## config.mk

```make
export PLATFORM = asap7
export DESIGN_NAME = perf_monitor_flat
export DESIGN_NICKNAME = d
export VERILOG_FILES = /design/src/rtl/perf_monitor_if.sv /design/src/rtl/perf_monitor.sv /design/src/flat_wrapper.sv
export SDC_FILE = /design/constraint.sdc
export NUM_CORES = 1
export LEC_CHECK = 0
export ABC_AREA = 1
export BUFFER_PORTS_ARGS = -buffer_cell BUFx2_ASAP7_75t_R
export CAP_MARGIN = 5
export CORE_ASPECT_RATIO = 1.75
export CORE_MARGIN = 1
export CORE_UTILIZATION = 56
export CORNER = BC
export CTS_BUF_LIST = BUFx8_ASAP7_75t_R BUFx16f_ASAP7_75t_R
export DETAILED_ROUTE_END_ITERATION = 10
export GPL_TIMING_DRIVEN = 0
export PLACE_DENSITY = 0.79
export SLEW_MARGIN = 20
export SYNTH_ARGS = -nofsm -noshare
export SYNTH_HDL_FRONTEND = slang
export SYNTH_SLANG_ARGS = --single-unit
```

## constraint.sdc

```tcl
# times in ps, capacitances in fF
create_clock -name clk -period 354 [get_ports clk]
set_input_delay 35.4 -clock clk [delete_from_list [all_inputs] [get_ports clk]]
set_output_delay 35.4 -clock clk [all_outputs]
set_load 1 [all_outputs]
```

## src/rtl/perf_monitor_if.sv

```systemverilog
// Bus between the core-side controller and the performance monitor:
// window control, retire/event strobes, counter readout and status.
interface perf_monitor_if #(
  parameter int CNT_W   = 32,
  parameter int NUM_EVT = 4
);
  localparam int SEL_W = $clog2(NUM_EVT + 2);

  logic               start;
  logic               stop;
  logic [CNT_W-1:0]   instr_target;
  logic               retire_valid;
  logic [NUM_EVT-1:0] evt;
  logic [SEL_W-1:0]   rd_sel;
  logic [CNT_W-1:0]   rd_data;
  logic               running;
  logic               done;
  logic               timeout;
  logic               overflow;

  modport master (
    output start, stop, instr_target, retire_valid, evt, rd_sel,
    input  rd_data, running, done, timeout, overflow
  );

  modport slave (
    input  start, stop, instr_target, retire_valid, evt, rd_sel,
    output rd_data, running, done, timeout, overflow
  );
endinterface

```

## src/rtl/perf_monitor.sv

```systemverilog
// Performance monitor: saturating cycle/retire/event counters over one
// measurement window, ended by stop, an instruction target or a watchdog.
module perf_monitor #(
  parameter int CNT_W       = 32,
  parameter int NUM_EVT     = 4,
  parameter int TIMEOUT_CYC = 2000
) (
  input  logic         clk,
  input  logic         reset,
  perf_monitor_if.slave bus
);
  localparam int NUM_CNT = NUM_EVT + 2;
  localparam int SEL_W   = $clog2(NUM_CNT);
  localparam int CMP_W   = ((CNT_W > 32) ? CNT_W : 32) + 1;
  localparam logic [CNT_W-1:0] CNT_MAX = '1;

  typedef enum logic [1:0] {IDLE, RUN, DONE, TMO} state_t;

  state_t             state_q, state_d;
  logic [CNT_W-1:0]   cnt_q   [NUM_CNT];
  logic [CNT_W-1:0]   cnt_d   [NUM_CNT];
  logic [CNT_W-1:0]   cnt_inc [NUM_CNT];
  logic               overflow_q, overflow_d;
  logic [CNT_W-1:0]   rd_data_q, rd_data_d;
  logic [NUM_CNT-1:0] inc_req;
  logic               sat_hit;
  logic               target_hit;
  logic               tmo_hit;

  // Counter 0 = cycles, 1 = retired, 2+k = event k; saturate at all-ones.
  always_comb begin
    inc_req = {bus.evt, bus.retire_valid, 1'b1};
    sat_hit = 1'b0;
    for (int i = 0; i < NUM_CNT; i++) begin
      cnt_inc[i] = cnt_q[i];
      if (inc_req[i]) begin
        if (cnt_q[i] == CNT_MAX) sat_hit = 1'b1;
        else                     cnt_inc[i] = cnt_q[i] + CNT_W'(1);
      end
    end
    target_hit = (bus.instr_target != '0) && (cnt_inc[1] >= bus.instr_target);
    tmo_hit    = (TIMEOUT_CYC != 0) &&
                 (CMP_W'(cnt_inc[0]) >= CMP_W'($unsigned(TIMEOUT_CYC)));
  end

  always_comb begin
    state_d    = state_q;
    overflow_d = overflow_q;
    for (int i = 0; i < NUM_CNT; i++) cnt_d[i] = cnt_q[i];

    if (bus.start) begin
      state_d    = RUN;
      overflow_d = 1'b0;
      for (int i = 0; i < NUM_CNT; i++) cnt_d[i] = '0;
    end else if (state_q == RUN) begin
      // Terminating edge keeps its increments; stop beats target beats watchdog.
      for (int i = 0; i < NUM_CNT; i++) cnt_d[i] = cnt_inc[i];
      overflow_d = overflow_q | sat_hit;
      if (bus.stop)      state_d = DONE;
      else if (target_hit) state_d = DONE;
      else if (tmo_hit)    state_d = TMO;
    end
  end

  always_comb begin
    rd_data_d = '0;
    for (int i = 0; i < NUM_CNT; i++) begin
      if (bus.rd_sel == SEL_W'(i)) rd_data_d = cnt_q[i];
    end
  end

  always_ff @(posedge clk) begin
    if (reset) begin
      state_q    <= IDLE;
      overflow_q <= 1'b0;
      rd_data_q  <= '0;
      for (int i = 0; i < NUM_CNT; i++) cnt_q[i] <= '0;
    end else begin
      state_q    <= state_d;
      overflow_q <= overflow_d;
      rd_data_q  <= rd_data_d;
      for (int i = 0; i < NUM_CNT; i++) cnt_q[i] <= cnt_d[i];
    end
  end

  assign bus.running  = (state_q == RUN);
  assign bus.done     = (state_q == DONE);
  assign bus.timeout  = (state_q == TMO);
  assign bus.overflow = overflow_q;
  assign bus.rd_data  = rd_data_q;
endmodule

```

## src/flat_wrapper.sv

```systemverilog
// flat-port wrapper written by rule: the top's interface ports become plain ports
module perf_monitor_flat 
#(
  parameter int CNT_W       = 32,
  parameter int NUM_EVT     = 4,
  parameter int TIMEOUT_CYC = 2000
)
  (clk, reset, bus_start, bus_stop, bus_instr_target, bus_retire_valid, bus_evt, bus_rd_sel, bus_rd_data, bus_running, bus_done, bus_timeout, bus_overflow);
  perf_monitor_if #(.CNT_W(CNT_W), .NUM_EVT(NUM_EVT)) bus_i ();
  input  logic clk;
  input  logic reset;
  input wire logic [$bits(bus_i.start)-1:0] bus_start;
  input wire logic [$bits(bus_i.stop)-1:0] bus_stop;
  input wire logic [$bits(bus_i.instr_target)-1:0] bus_instr_target;
  input wire logic [$bits(bus_i.retire_valid)-1:0] bus_retire_valid;
  input wire logic [$bits(bus_i.evt)-1:0] bus_evt;
  input wire logic [$bits(bus_i.rd_sel)-1:0] bus_rd_sel;
  output wire logic [$bits(bus_i.rd_data)-1:0] bus_rd_data;
  output wire logic [$bits(bus_i.running)-1:0] bus_running;
  output wire logic [$bits(bus_i.done)-1:0] bus_done;
  output wire logic [$bits(bus_i.timeout)-1:0] bus_timeout;
  output wire logic [$bits(bus_i.overflow)-1:0] bus_overflow;
  assign bus_i.start = bus_start;
  assign bus_i.stop = bus_stop;
  assign bus_i.instr_target = bus_instr_target;
  assign bus_i.retire_valid = bus_retire_valid;
  assign bus_i.evt = bus_evt;
  assign bus_i.rd_sel = bus_rd_sel;
  assign bus_rd_data = bus_i.rd_data;
  assign bus_running = bus_i.running;
  assign bus_done = bus_i.done;
  assign bus_timeout = bus_i.timeout;
  assign bus_overflow = bus_i.overflow;
  perf_monitor #(.CNT_W(CNT_W), .NUM_EVT(NUM_EVT), .TIMEOUT_CYC(TIMEOUT_CYC)) u_core (.clk(clk), .reset(reset), .bus(bus_i));
endmodule
```

; ---- After elaboration in Yosys (flattened, before gate mapping)
; Memory sizes are Yosys's and may differ from the RTL's.
; Index checks and enable logic that the tools add are counted.
[word_totals]
wordCells = 87
mem_bits_rw = 192
ff_bits = 35
mem_count = 1
out_inout_bits = 36
[mem_list]
columns = name, depth, word_bits, read_ports, rd_clocked_by_memory_dff, write_ports, line_no
row1 = u_core.cnt_q, 6, 32, 6, 0, 6, perf_monitor.sv:20  ; logic [CNT_W-1:0] cnt_q [NUM_CNT];
[classes]
reduce_logical = 9
add_sub_neg = 6
bitwise = 7
mux = 44
eq_ne = 14
magnitude_cmp = 2
[ops]
columns = operator, n
row1 = 32-bit two-way mux, 23
row2 = 192-bit two-way mux, 2
row3 = 32-bit by 1-bit adder with 32-bit output (second input constant), 6
row4 = 32-bit == test (second input constant), 6
row5 = 32-bit by 11-bit >= comparator with 1-bit output (second input constant), 1
row6 = 32-bit >= comparator, 1
row7 = 32-bit nonzero test, 1
row8 = 1-bit two-way mux, 16
row9 = 1-bit bitwise OR, 7
row10 = 3-bit by 2-bit == test with 1-bit output (second input constant), 2
row11 = 3-bit == test (second input constant), 2
row12 = 2-bit two-way mux, 3
row13 = 2-bit == test (second input constant), 2
row14 = 2-bit AND reduction, 2
row15 = 4-bit nonzero test, 1
row16 = 3-bit by 1-bit == test with 1-bit output (second input constant), 1
row17 = 3-bit logical NOT, 1
row18 = 3-bit nonzero test, 1
row19 = 2-bit by 1-bit == test with 1-bit output (second input constant), 1
row20 = 2-bit nonzero test, 1
row21 = 2-bit OR reduction, 1
row22 = 1-bit logical AND, 1

; ---- Longest topological paths before layout
; Gate-level depths: netlist of the first run.
; An unclocked memory read counts as a cell.
[logic_depth]
word_depth = 14
mapped_depth = 21
depth_no_buf = 20

; ---- Worst setup path before layout of the first run
; Ideal clock, no wire load.
[synth_path]
path_kind = flip-flop to flip-flop
from = mem u_core.cnt_q[1][0] (netlist: u_core.cnt_q[0][32])
to = reg u_core.state_q[0]
n_path_buf = 1
synth_period_minus_slack_ps = 349.8
t_arrival_ps = 334.6
stages_incl_launch_ff = 20
path_slack_ps = 4.2
required_time_ps = 338.8
setup_time_ps = 15.2
cell_sequence = DFFHQNx1 NOR2x2 NAND2x2 NOR2x2 NAND2x2 OAI21x1 BUFx12f OAI21x1 NAND2x1 XOR2x2 NOR2x1 AOI21x1 OAI21x1 NAND2x1 NAND2x1 NAND2x1 AOI21x1 OAI21x1 NAND2x1 AOI21x1
[synth_lines]
columns = element, line_no
row1 = start: declaration, perf_monitor.sv:20
row2 = end signal: assignment, perf_monitor.sv:79  ; state_q <= state_d;
row3 = end: declaration, perf_monitor.sv:19  ; state_t state_q, state_d;

==> results of run 1 <==
-- power by group --
group	total [W]	internal, W	switching (W)
Combinational	0.000285	0.000111	0.000175
Clock	0.000719	0.000340	0.000379
Sequential	0.000997	0.000983	0.0000137
Total	0.00200	0.00143	0.000568
-- cells in the final DEF, fill, tap and decap left out, drive strengths merged, types with 2 or more instances in the layout --
master    n
XOR2     35
MAJ       3
DFFHQN  227
NOR2    176
AOI21   103
AND3    127
AO32     24
NAND2   176
AOI211    5
AO21    134
BUF     237
OA21    123
OA211    20
AOI22     3
OAI22     3
OR2       6
AO22      3
OAI21    58
AND4     18
INV     340
AOI221    2
OR4      16
AND2     83
OR5       7
AO221    33
XNOR2     2
NOR3     24
NAND3    34
AND5     17
-- critical path: cells and delay by family, from the launching register on --
family                 cells  cell delay [ps]
and+or+nand+nor           14              170
AOI/OAI and AO/OA          5               73
DFF                        1               49
buffers and inverters      2               43
-- final cells by class --
cell class | instances | area (sq um) | area share, %
Tap cell | 192 | 5.60 | 2.33
Buffer | 73 | 5.99 | 2.49
Multi-Input combinational cell | 1237 | 131 | 54.3
Sequential cell | 227 | 66.4 | 27.6
Clock inverter | 8 | 0.977 | 0.406
Timing Repair Buffer | 150 | 12.1 | 5.04
Inverter | 333 | 14.7 | 6.10
Clock buffer | 14 | 4.05 | 1.68
-- routing by layer --
layer / wire length, um / vias up / track usage, % / part of all wire (%)
M5: 384 / 6 / 6.36 / 6.5
M6: 2 / 6 / 0.0401 / 0.034
M3: 3280 / 1129 / 34.2 / 55
M2: 1690 / 9386 / 25.8 / 28
M1: - / 6525 / - / -
M7: 31 / - / 0.667 / 0.52
M4: 545 / 198 / 2.61 / 9.2
-- metrics by stage --
step	cell area (sq um)	total power, W	hold slack (ps)	setup TNS, ps	std cells
2_1_floorplan	217	0.00124	35.1	0	1870
3_3_place_gp	228	0.00129	35.8	-69.8	2140
3_5_place_dp	228	0.00130	36.2	-87.9	2140
4_1_cts	235	0.00198	1.86	-2.72	2180
5_1_grt	241	0.00203	0.154	-9.27	2234
6_report	241	0.00200	3.39	0	2234
-- registers in the layout, indices dropped and copies added (netlist names) --
register and count:
u_core.cnt_q 192, u_core.bus.rd_data 32, u_core.state_q 2, u_core.bus.overflow 1
-- path summary, 6_finish.rpt --
kind / from / slack [ps] / to / cells after the start
setup reg to reg: u_core.cnt_q[0][32] / 0.9 / u_core.state_q[0] / 21
setup / recovery: u_core.cnt_q[0][32] / 0.9 / u_core.state_q[0] / 21
hold reg to reg: u_core.cnt_q[0][72] / 36 / u_core.cnt_q[0][72] / 1
hold / removal: bus_evt[2] / 3 / u_core.cnt_q[0][159] / 3
-- repair_timing --
action / in CTS / in global routing
hold buffers: 6 / 0
endpoints found under the hold margin: 4 / 0
gates resized for setup: 5 / 31
pin swaps: 4 / 38
setup buffers: 12 / 55
endpoints found under the setup margin: 5 / 7
-- cell families (layout without fill, tap and decap cells) --
logic type	Yosys count	in the layout
xor gates and xnor gates	37	37
buffers and inverters	406	578
adders and majority gates	3	3
AOI/OAI and AO/OA	512	512
DFF	227	227
and+or+nand+nor	685	685
==> impl_metrics.csv, run 1 <==
group,metric,value,unit
setup_path,critPathArrivalTime,408,ps
routing,drt_iter0_drc,303,
clock_tree,cts.sinks,227,
power_and_ir_drop,power_leakage,156,nW
clock_tree,h-tree-depth,1,
floorplanning,dieArea,473,sq um
yosys,avgSynthCellArea,0.116,sq um
yosys,synth_cell_types,44,
timing,finalWorstPathRequiredPeriod,353,ps
clock_tree,clkTransAtPathRegs,15,ps
placement,place_ws,-38.4,ps
yosys,synth_top_cell_area_share,30.5,%
placement,port_buffers,78,
outcome,status,"finished, final reports clean",
routing,drtPass1Iterations,4,
final_layout,finalNetCount,2079,
placement,hpwl,4800,um
routing,num_vias,17300,
floorplanning,start_util,56.5,%
global_routing,grt_overflow,0,
floorplanning,core,384,sq um
global_routing,grt_pass1_vias,15700,
timing,rsz0062_at_grt,"yes",
yosys,synth-xor-area-share,2.75,%
yosys,yosys_warnings,2,
hold_path,hold_path_class,"input pin to flip-flop",
run,cap_violations,0,
timing,worstMarginPinSlew,77.3,ps
timing,finalWorstSetupSlack,0.863,ps
yosys,netlist_area,217,sq um
timing,max_clock_freq,2.83,GHz
yosys,ys_top_cells_by_area,"DFFHQNx1 (31%), NAND2x1 (6.8%), INVx1 (6.6%)",
yosys,yosys.area_share.simple,31.3,%
setup_path,path_max_fanout,6,
clock_tree,insertion_delay,67,ps
routing,postRouteWirelength,5940,um
yosys,synthesis.nets,1914,
yosys,synth_most_common_cell,"INVx1",
final_layout,drive_above_1_share,28.6,%
clock_tree,clockBufferDepth,3,
yosys,netlist_top_cells_count,"INVx1 (327), DFFHQNx1 (227), NAND2x1 (168)",
yosys,synth_cells,1870,
timing,finalCritPeriodShare,99.8,%
timing,fin_skew,6.98,ps
placement,place.gp.congestion,0.693,
power_and_ir_drop,vdd_drop_max,5.63,mV
final_layout,diodes,0,
setup_path,critPathMaxStageDelay,49,ps
setup_path,endpoint_kind,"flip-flop",
yosys,synth_compound_area_share,25.7,%
yosys,synth_comb_area_leader,"simple AND/OR/NAND/NOR gates",
floorplanning,die_h,28.0,um
yosys,synth-seq-area-share,30.5,%
setup_path,crit_slowest_cell,"DFFHQNx2",
final_layout,areaGrowthSynthToFinish,11.0,%
timing,setup_viol,0,
global_routing,grt_usage,14.5,%
routing,wire_per_inst,2.66,um
global_routing,grt_pass1_wl,8490,um
floorplanning,row_count,96,
setup_path,crit_path_cell_trace,"NOR2x2 -> NAND2x2 -> NOR2x2 -> NAND2x2 -> OAI21x1 -> BUFx12 -> BUFx6f -> OAI21x1 -> NAND2x1 -> NAND2x1 -> NAND2x1 -> NOR2x1 -> NAND2x1 -> NOR3x1 -> NAND2x1 -> NAND2x1 -> NAND2x1 -> AOI21x1 -> OAI21x1 -> NAND2x1 -> AOI21x1",
yosys,yosysTopAreaCell,"DFFHQNx1",
setup_path,path_class,"flip-flop to flip-flop",
routing,drc,0,
timing,hold_violations,0,
setup_path,worst_setup_path_start_kind,"flip-flop",
setup_path,crit_required,409,ps
timing,slew_headroom,75.9,%
yosys,ys_dominant_reg_cell,"DFFHQNx1",
clock_tree,cts_tree,"built",
routing,viasPerCell,7.72,
clock_tree,cts_buffers,13,
timing,slew_viol_final,0,
setup_path,worst_path_most_repeated_cell,"NAND2x1",
floorplanning,die_w,16.9,um
yosys,synth_fa_ha_area_share,0.182,%
floorplanning,io_pins,80,
yosys,ys_seq_elements,227,
yosys,async_reset_ff_share,0,%
global_routing,grt_max_degree,29,
clock_tree,cts_root_buffer,"BUFx8",
final_layout,fill_cells,2089,
power_and_ir_drop,p_per_area,8320,nW/um^2
routing,ant_nets,0,
final_layout,fin_util,62.7,%
(Power assumes the default switching activity.)
==> run 2, diff against run 1 <==
- ABC_AREA: 1 -> 0
==> impl_metrics.csv, run 2 <==
group,metric,value,unit
final_layout,largest_register_ffs,192,
yosys,ys_top_cells_by_area,"DFFHQNx1 (34%), OAI22x1 (7.2%), OR3x1 (6.5%)",
global_routing,grt_pass1_vias,13600,
yosys,netlist_top_cells_count,"DFFHQNx1 (227), OR3x1 (144), AND3x1 (122)",
setup_path,r2r-start,"u_core.cnt_q[0][36]",
yosys,yosys_warnings,2,
setup_path,path_class,"flip-flop to flip-flop",
yosys,synthesis.nets,1547,
placement,hpwl,4020,um
setup_path,crit_slowest_cell,"OR4x2",
setup_path,reg2reg_depth,14,
final_layout,drive_above_1_share,36.8,%
run,cap_violations,0,
clock_tree,cts.sinks,227,
timing,finalWorstPathRequiredPeriod,364,ps
placement,place.gp.congestion,0.634,
power_and_ir_drop,p_per_area,8340,nW/um^2
routing,wire_per_inst,2.77,um
final_layout,postLayoutCellArea,217,sq um
routing,drtPass1Iterations,4,
power_and_ir_drop,pwr-share-comb,9.3,%
final_layout,final_cell_count_no_fill,1839,
yosys,ys_dominant_reg_cell,"DFFHQNx1",
routing,drc,0,
final_layout,multi_input_area,117,sq um
routing,postRouteWirelength,5090,um
yosys,synth_top_cell_area_share,33.9,%
floorplanning,die_w,16.1,um
final_layout,final_cell_mix,"DFFHQNx1 (213), BUFx2 (158), OR3x1 (140)",
yosys,netlist_area,195,sq um
power_and_ir_drop,vdd_drop_max,3.89,mV
floorplanning,core,345,sq um
yosys,synth_cells,1503,
setup_path,reg2reg_slack,-10,ps
yosys,synth-seq-area-share,33.9,%
power_and_ir_drop,power_leakage,146,nW
yosys,synth_cell_types,41,
clock_tree,insertion_delay,65,ps
global_routing,grt_max_degree,30,
routing,viasPerCell,8.20,
final_layout,finalNetCount,1697,
timing,tns,-15.7,ps
floorplanning,dieArea,430,sq um
final_layout,final_common_cell,"DFFHQNx1",
placement,place_ws,-39.9,ps
timing,hold_violations,0,
placement,port_buffers,77,
outcome,violations,"setup timing",
setup_path,crit_path_cell_trace,"BUFx3 -> OR4x1 -> BUFx3 -> OR3x1 -> OR4x2 -> BUFx6f -> AOI21x1 -> XNOR2x2 -> AO32x1 -> AOI22x1 -> OA211x2 -> OR4x1 -> AND5x1 -> OR2x2",
final_layout,regArea,66.4,sq um
floorplanning,row_count,91,
timing,max_clock_freq,2.75,GHz
yosys,synth_most_common_cell,"DFFHQNx1",
yosys,avgSynthCellArea,0.130,sq um
global_routing,grt_pass1_wl,7390,um
power_and_ir_drop,p_clk_share,36.9,%
setup_path,path_max_fanout,10,
yosys,ys_seq_elements,227,
final_layout,diodes,0,
hold_path,whs_endpoint,"u_core.cnt_q[0][127]",
setup_path,critPathTopFamily,"simple AND/OR/NAND/NOR gates",
timing,worstMarginPinSlew,65.5,ps
power_and_ir_drop,switching_share,24.8,%
setup_path,worst_setup_path_start_kind,"flip-flop",
setup_path,critPathArrivalTime,419,ps
routing,ant_nets,0,
floorplanning,die_h,26.7,um
setup_path,crit_required,409,ps
timing,setup_viol,2,
timing,fin_skew,8.30,ps
timing,rsz0062_at_grt,"yes",
routing,num_vias,15100,
power_and_ir_drop,power,0.00181,W
timing,finalWorstSetupSlack,-9.82,ps
setup_path,endpoint_kind,"flip-flop",
setup_path,worstPathBufferInverterCount,3,
timing,slew_headroom,79.5,%
outcome,status,"finished, violations left",
placement,place_area,206,sq um
final_layout,largest_register,"u_core.cnt_q",
hold_path,worstHoldPathCells,4,
hold_path,hold_path_class,"input pin to flip-flop",
clock_tree,h-tree-depth,1,
final_layout,fill_cells,1841,
routing,drt_iter0_drc,321,
power_and_ir_drop,seqPwrFrac,53.9,%
clock_tree,clkTransAtPathRegs,22,ps
clock_tree,cts_tree,"built",
timing,slew_viol_final,0,
floorplanning,start_util,56.6,%
power_and_ir_drop,p_sw,0.000450,W
clock_tree,cts_buffers,12,
setup_path,critPathMaxStageDelay,41,ps
clock_tree,clockBufferDepth,3,
hold_path,worstHoldStart,"bus_evt[1]",
power_and_ir_drop,internal-power,0.00136,W
placement,dp.cells,1762,
setup_path,rr_endpoint,"u_core.state_q[0]",
floorplanning,io_pins,80,
final_layout,areaGrowthSynthToFinish,11.3,%
global_routing,grt_overflow,0,
yosys,async_reset_ff_share,0,%
global_routing,grt_usage,13.8,%
timing,finalCritPeriodShare,103,%
clock_tree,cts_root_buffer,"BUFx8",
yosys,yosysTopAreaCell,"DFFHQNx1",
## run 2: cell types whose count changed after synthesis, moves of 23 or more
cell	delta
INVx1	-220
OR3x1	+143
NOR2x1	-121
OA21x2	-97
OAI22x1	+94
AOI21x1	-90
NAND2x1	-85
AO21x1	-84
OR2x2	+51
OR4x1	+43
XNOR2x2	+31
AO221x1	-28
BUFx2	+23
## run 2: kinds of logic after synthesis
family	share of synthesized area (%)
simple gates	31.7
compound gates	20.8
flops	33.9
buf+inv	6.17
xor+xnor	7.40
## run 2: worst max path at each step
stage | slack [ps] | to | cells after the start | start
2_1_floorplan | -9 | u_core.state_q[0] | 12 | u_core.cnt_q[0][51]
3_3_place_gp | -39 | u_core.state_q[0] | 13 | u_core.cnt_q[0][34]
3_5_place_dp | -40 | u_core.state_q[0] | 13 | u_core.cnt_q[0][34]
4_1_cts | -5 | u_core.state_q[0] | 13 | u_core.cnt_q[0][44]
5_1_grt | -12 | u_core.state_q[0] | 14 | u_core.cnt_q[0][43]
6_report | -10 | u_core.state_q[0] | 14 | u_core.cnt_q[0][36]
## run 2: what timing repair did
item / CTS / global route
pin swaps: 30 / 16
hold buffers: 2 / 0
setup endpoints to repair: 16 / 9
setup buffers: 33 / 24
cloned: 1 / 0
resized for setup: 32 / 11
hold endpoints to repair: 1 / 0
## run 2: power by group through the flow
stage	clock (W)	sequential [W]	combinational, W
2_1_floorplan	0	0.00101	0.000116
3_3_place_gp	0	0.00101	0.000158
3_5_place_dp	0	0.00101	0.000160
4_1_cts	0.000666	0.000978	0.000163
5_1_grt	0.000687	0.000976	0.000171
6_report	0.000668	0.000976	0.000168
## run 2: final cells by class
type / instances / area share (%)
clock inverters: 3 / 0.235
repair buffers: 137 / 5.03
plain buffers: 95 / 3.61
multi-input cells: 1073 / 54.1
flip-flops and latches: 227 / 30.6
clock buffers: 15 / 1.88
inverters: 107 / 2.17
well taps: 182 / 2.44
## run 2: worst min-delay path: stages
cell,delay (ps)
BUFx2,14
INVx1,8
OR3x1,12
AOI21x1,6
## run 2: stage by stage
step           hold WS, ps  utilization (%)
2_1_floorplan         43.9                -
3_3_place_gp          46.7             59.8
3_5_place_dp          47.6             59.8
4_1_cts              0.742             62.3
5_1_grt               1.22             63.0
6_report              2.97             63.0
## run 2: routing by layer
layer | vias up | GRT usage (%) | routed length [um]
M2 | 8285 | 25.2 | 1500
M7 | - | 0 | 0
M6 | 0 | 0 | 2
M3 | 1038 | 34.5 | 2930
M5 | 2 | 4.02 | 198
M4 | 116 | 1.84 | 458
M1 | 5641 | - | -
==> run 3, diff against run 2 <==
- CELL_PAD_IN_SITES_DETAIL_PLACEMENT: default -> 1
- CELL_PAD_IN_SITES_GLOBAL_PLACEMENT: default -> 1
- CORE_UTILIZATION: 56 -> 45
- PLACE_DENSITY: 0.79 -> default
- PLACE_DENSITY_LB_ADDON: default -> 0.1
==> impl_metrics.csv, run 3 (synthesis results as in run 2) <==
group,metric,value,unit
global_routing,grt_pass1_wl,8550,um
floorplanning,io_pins,80,
routing,postRouteWirelength,6000,um
floorplanning,die_h,29.5,um
routing,drtPass1Iterations,4,
outcome,status,"finished, violations left",
global_routing,grt.m3_usage,33.7,%
placement,dp.cells,1782,
clock_tree,cts_tree,"built",
routing,ant_nets,0,
floorplanning,die_w,17.7,um
power_and_ir_drop,power_leakage,150,nW
timing,worstMarginPinSlew,70.8,ps
final_layout,areaGrowthSynthToFinish,12.6,%
global_routing,grt-busiest-layer,"M3",
timing,slew_viol_final,0,
timing,slew_headroom,77.9,%
power_and_ir_drop,p_sw,0.000469,W
setup_path,crit_required,410,ps
floorplanning,row_count,101,
placement,port_buffers,77,
run,cap_violations,0,
timing,finalWorstSetupSlack,-15.9,ps
clock_tree,clockBufferDepth,3,
timing,hold_violations,0,
clock_tree,cts_buffers,13,
power_and_ir_drop,seqPwrFrac,52.6,%
global_routing,globalRoutem2Util,23.8,%
power_and_ir_drop,switching_share,25.3,%
outcome,violations,"setup timing",
routing,num_vias,15100,
final_layout,final_cell_count_no_fill,1875,
setup_path,endpoint_kind,"flip-flop",
routing,drt_iter0_drc,324,
routing,drc,0,
setup_path,path_class,"flip-flop to flip-flop",
clock_tree,cts.sinks,227,
clock_tree,clkTransAtPathRegs,16,ps
timing,holdWs,4.25,ps
clock_tree,insertion_delay,64,ps
power_and_ir_drop,p_per_area,8460,nW/um^2
final_layout,largest_register,"u_core.cnt_q",
floorplanning,start_util,45.5,%
global_routing,grt_max_degree,28,
clock_tree,cts_root_buffer,"BUFx8",
setup_path,worst_setup_path_start_kind,"flip-flop",
timing,finalCritPeriodShare,104,%
placement,place_ws,-61.6,ps
timing,rsz0062_at_grt,"yes",
routing,wire_per_inst,3.20,um
global_routing,grt_usage,13.4,%
final_layout,diodes,0,
setup_path,path_max_fanout,6,
timing,max_clock_freq,2.70,GHz
routing,viasPerCell,8.05,
final_layout,drive_above_1_share,38.1,%
timing,tns,-26.5,ps
placement,hpwl,4760,um
global_routing,grt_overflow,0,
power_and_ir_drop,pwr-share-comb,9.1,%
hold_path,hold_path_class,"input pin to flip-flop",
final_layout,final_cell_mix,"DFFHQNx1 (203), BUFx2 (156), OR3x1 (141)",
global_routing,grt.m4_usage,1.91,%
global_routing,grt_pass1_vias,14300,
timing,setup_viol,2,
final_layout,largest_register_ffs,192,
final_layout,finalNetCount,1711,
timing,fin_skew,7.12,ps
power_and_ir_drop,p_clk_share,38.3,%
timing,finalWorstPathRequiredPeriod,370,ps
power_and_ir_drop,internal-power,0.00139,W
final_layout,fill_cells,2941,
clock_tree,h-tree-depth,1,
final_layout,final_common_cell,"DFFHQNx1",
power_and_ir_drop,vdd_drop_max,7.22,mV
floorplanning,core,429,sq um
floorplanning,dieArea,524,sq um
placement,place.gp.congestion,0.644,
setup_path,critPathArrivalTime,426,ps
## run 3: cell types whose count changed in the layout (fill, tap and decap cells not counted), moves of 5 or more
cell	before	now
BUFx3	60	68
BUFx6f	13	18
DFFHQNx1	213	203
DFFHQNx2	14	24
## run 3: through the flow
step                util, %  cell area, sq um  power, W
floorplan                 -               195   0.00113
global placement       48.3               207   0.00117
detailed placement     48.3               207   0.00117
CTS                    50.7               217   0.00186
global route           51.3               220   0.00189
finish                 51.3               220   0.00186
## run 3: critical path, stage by stage (launching register included)
cell and delay (ps):
DFFHQNx2 46, OR5x2 44, OR4x2 36, OR4x2 40, BUFx6f 19, BUFx6f 14, AO221x1 20, OA211x2 26
AO21x1 17, AOI22x1 13, OA211x2 25, OR4x1 14, AND5x1 29, OR2x2 15
## run 3: worst paths after layout
check                  startpoint              endpoint  slack, ps  depth (start not counted)
max           u_core.cnt_q[0][55]     u_core.state_q[0]        -16                         13
min                    bus_evt[1]  u_core.cnt_q[0][127]          4                          4
max reg2reg   u_core.cnt_q[0][55]     u_core.state_q[0]        -16                         13
min reg2reg  u_core.cnt_q[0][159]  u_core.cnt_q[0][158]         47                          1
## run 3: metal layers
layer | vias up | routed length (um)
M3 | 665 | 3480
M1 | 5671 | -
M2 | 8661 | 1960
M6 | 4 | 0
M7 | - | 23
M5 | 4 | 231
M4 | 91 | 313
## run 3: layout make-up
cell class              count  area (sq um)  area share (%)
plain buffers              95          7.99            3.64
clock buffers              15          4.37            1.99
clock inverters             6         0.423           0.192
inverters                 107          4.74            2.16
multi-input cells        1073           117            53.5
flip-flops and latches    227          66.5            30.3
well taps                 202          5.89            2.68
repair buffers            150          12.3            5.60
## run 3: power groups by stage
stage / Combinational, W / Sequential (W) / Clock, W
after floorplan: 0.000116 / 0.00101 / 0
after global placement: 0.000162 / 0.00101 / 0
after detailed placement: 0.000163 / 0.00101 / 0
after CTS: 0.000168 / 0.000979 / 0.000714
after global routing: 0.000174 / 0.000976 / 0.000738
final: 0.000170 / 0.000977 / 0.000711
## run 3: timing repair
| action | in CTS | in global routing |
|---|---|---|
| endpoints found under the setup margin | 23 | 7 |
| hold buffers | 1 | 0 |
| setup buffers | 49 | 23 |
| pin swaps | 26 | 20 |
| gates resized for setup | 52 | 15 |
| endpoints found under the hold margin | 1 | 0 |
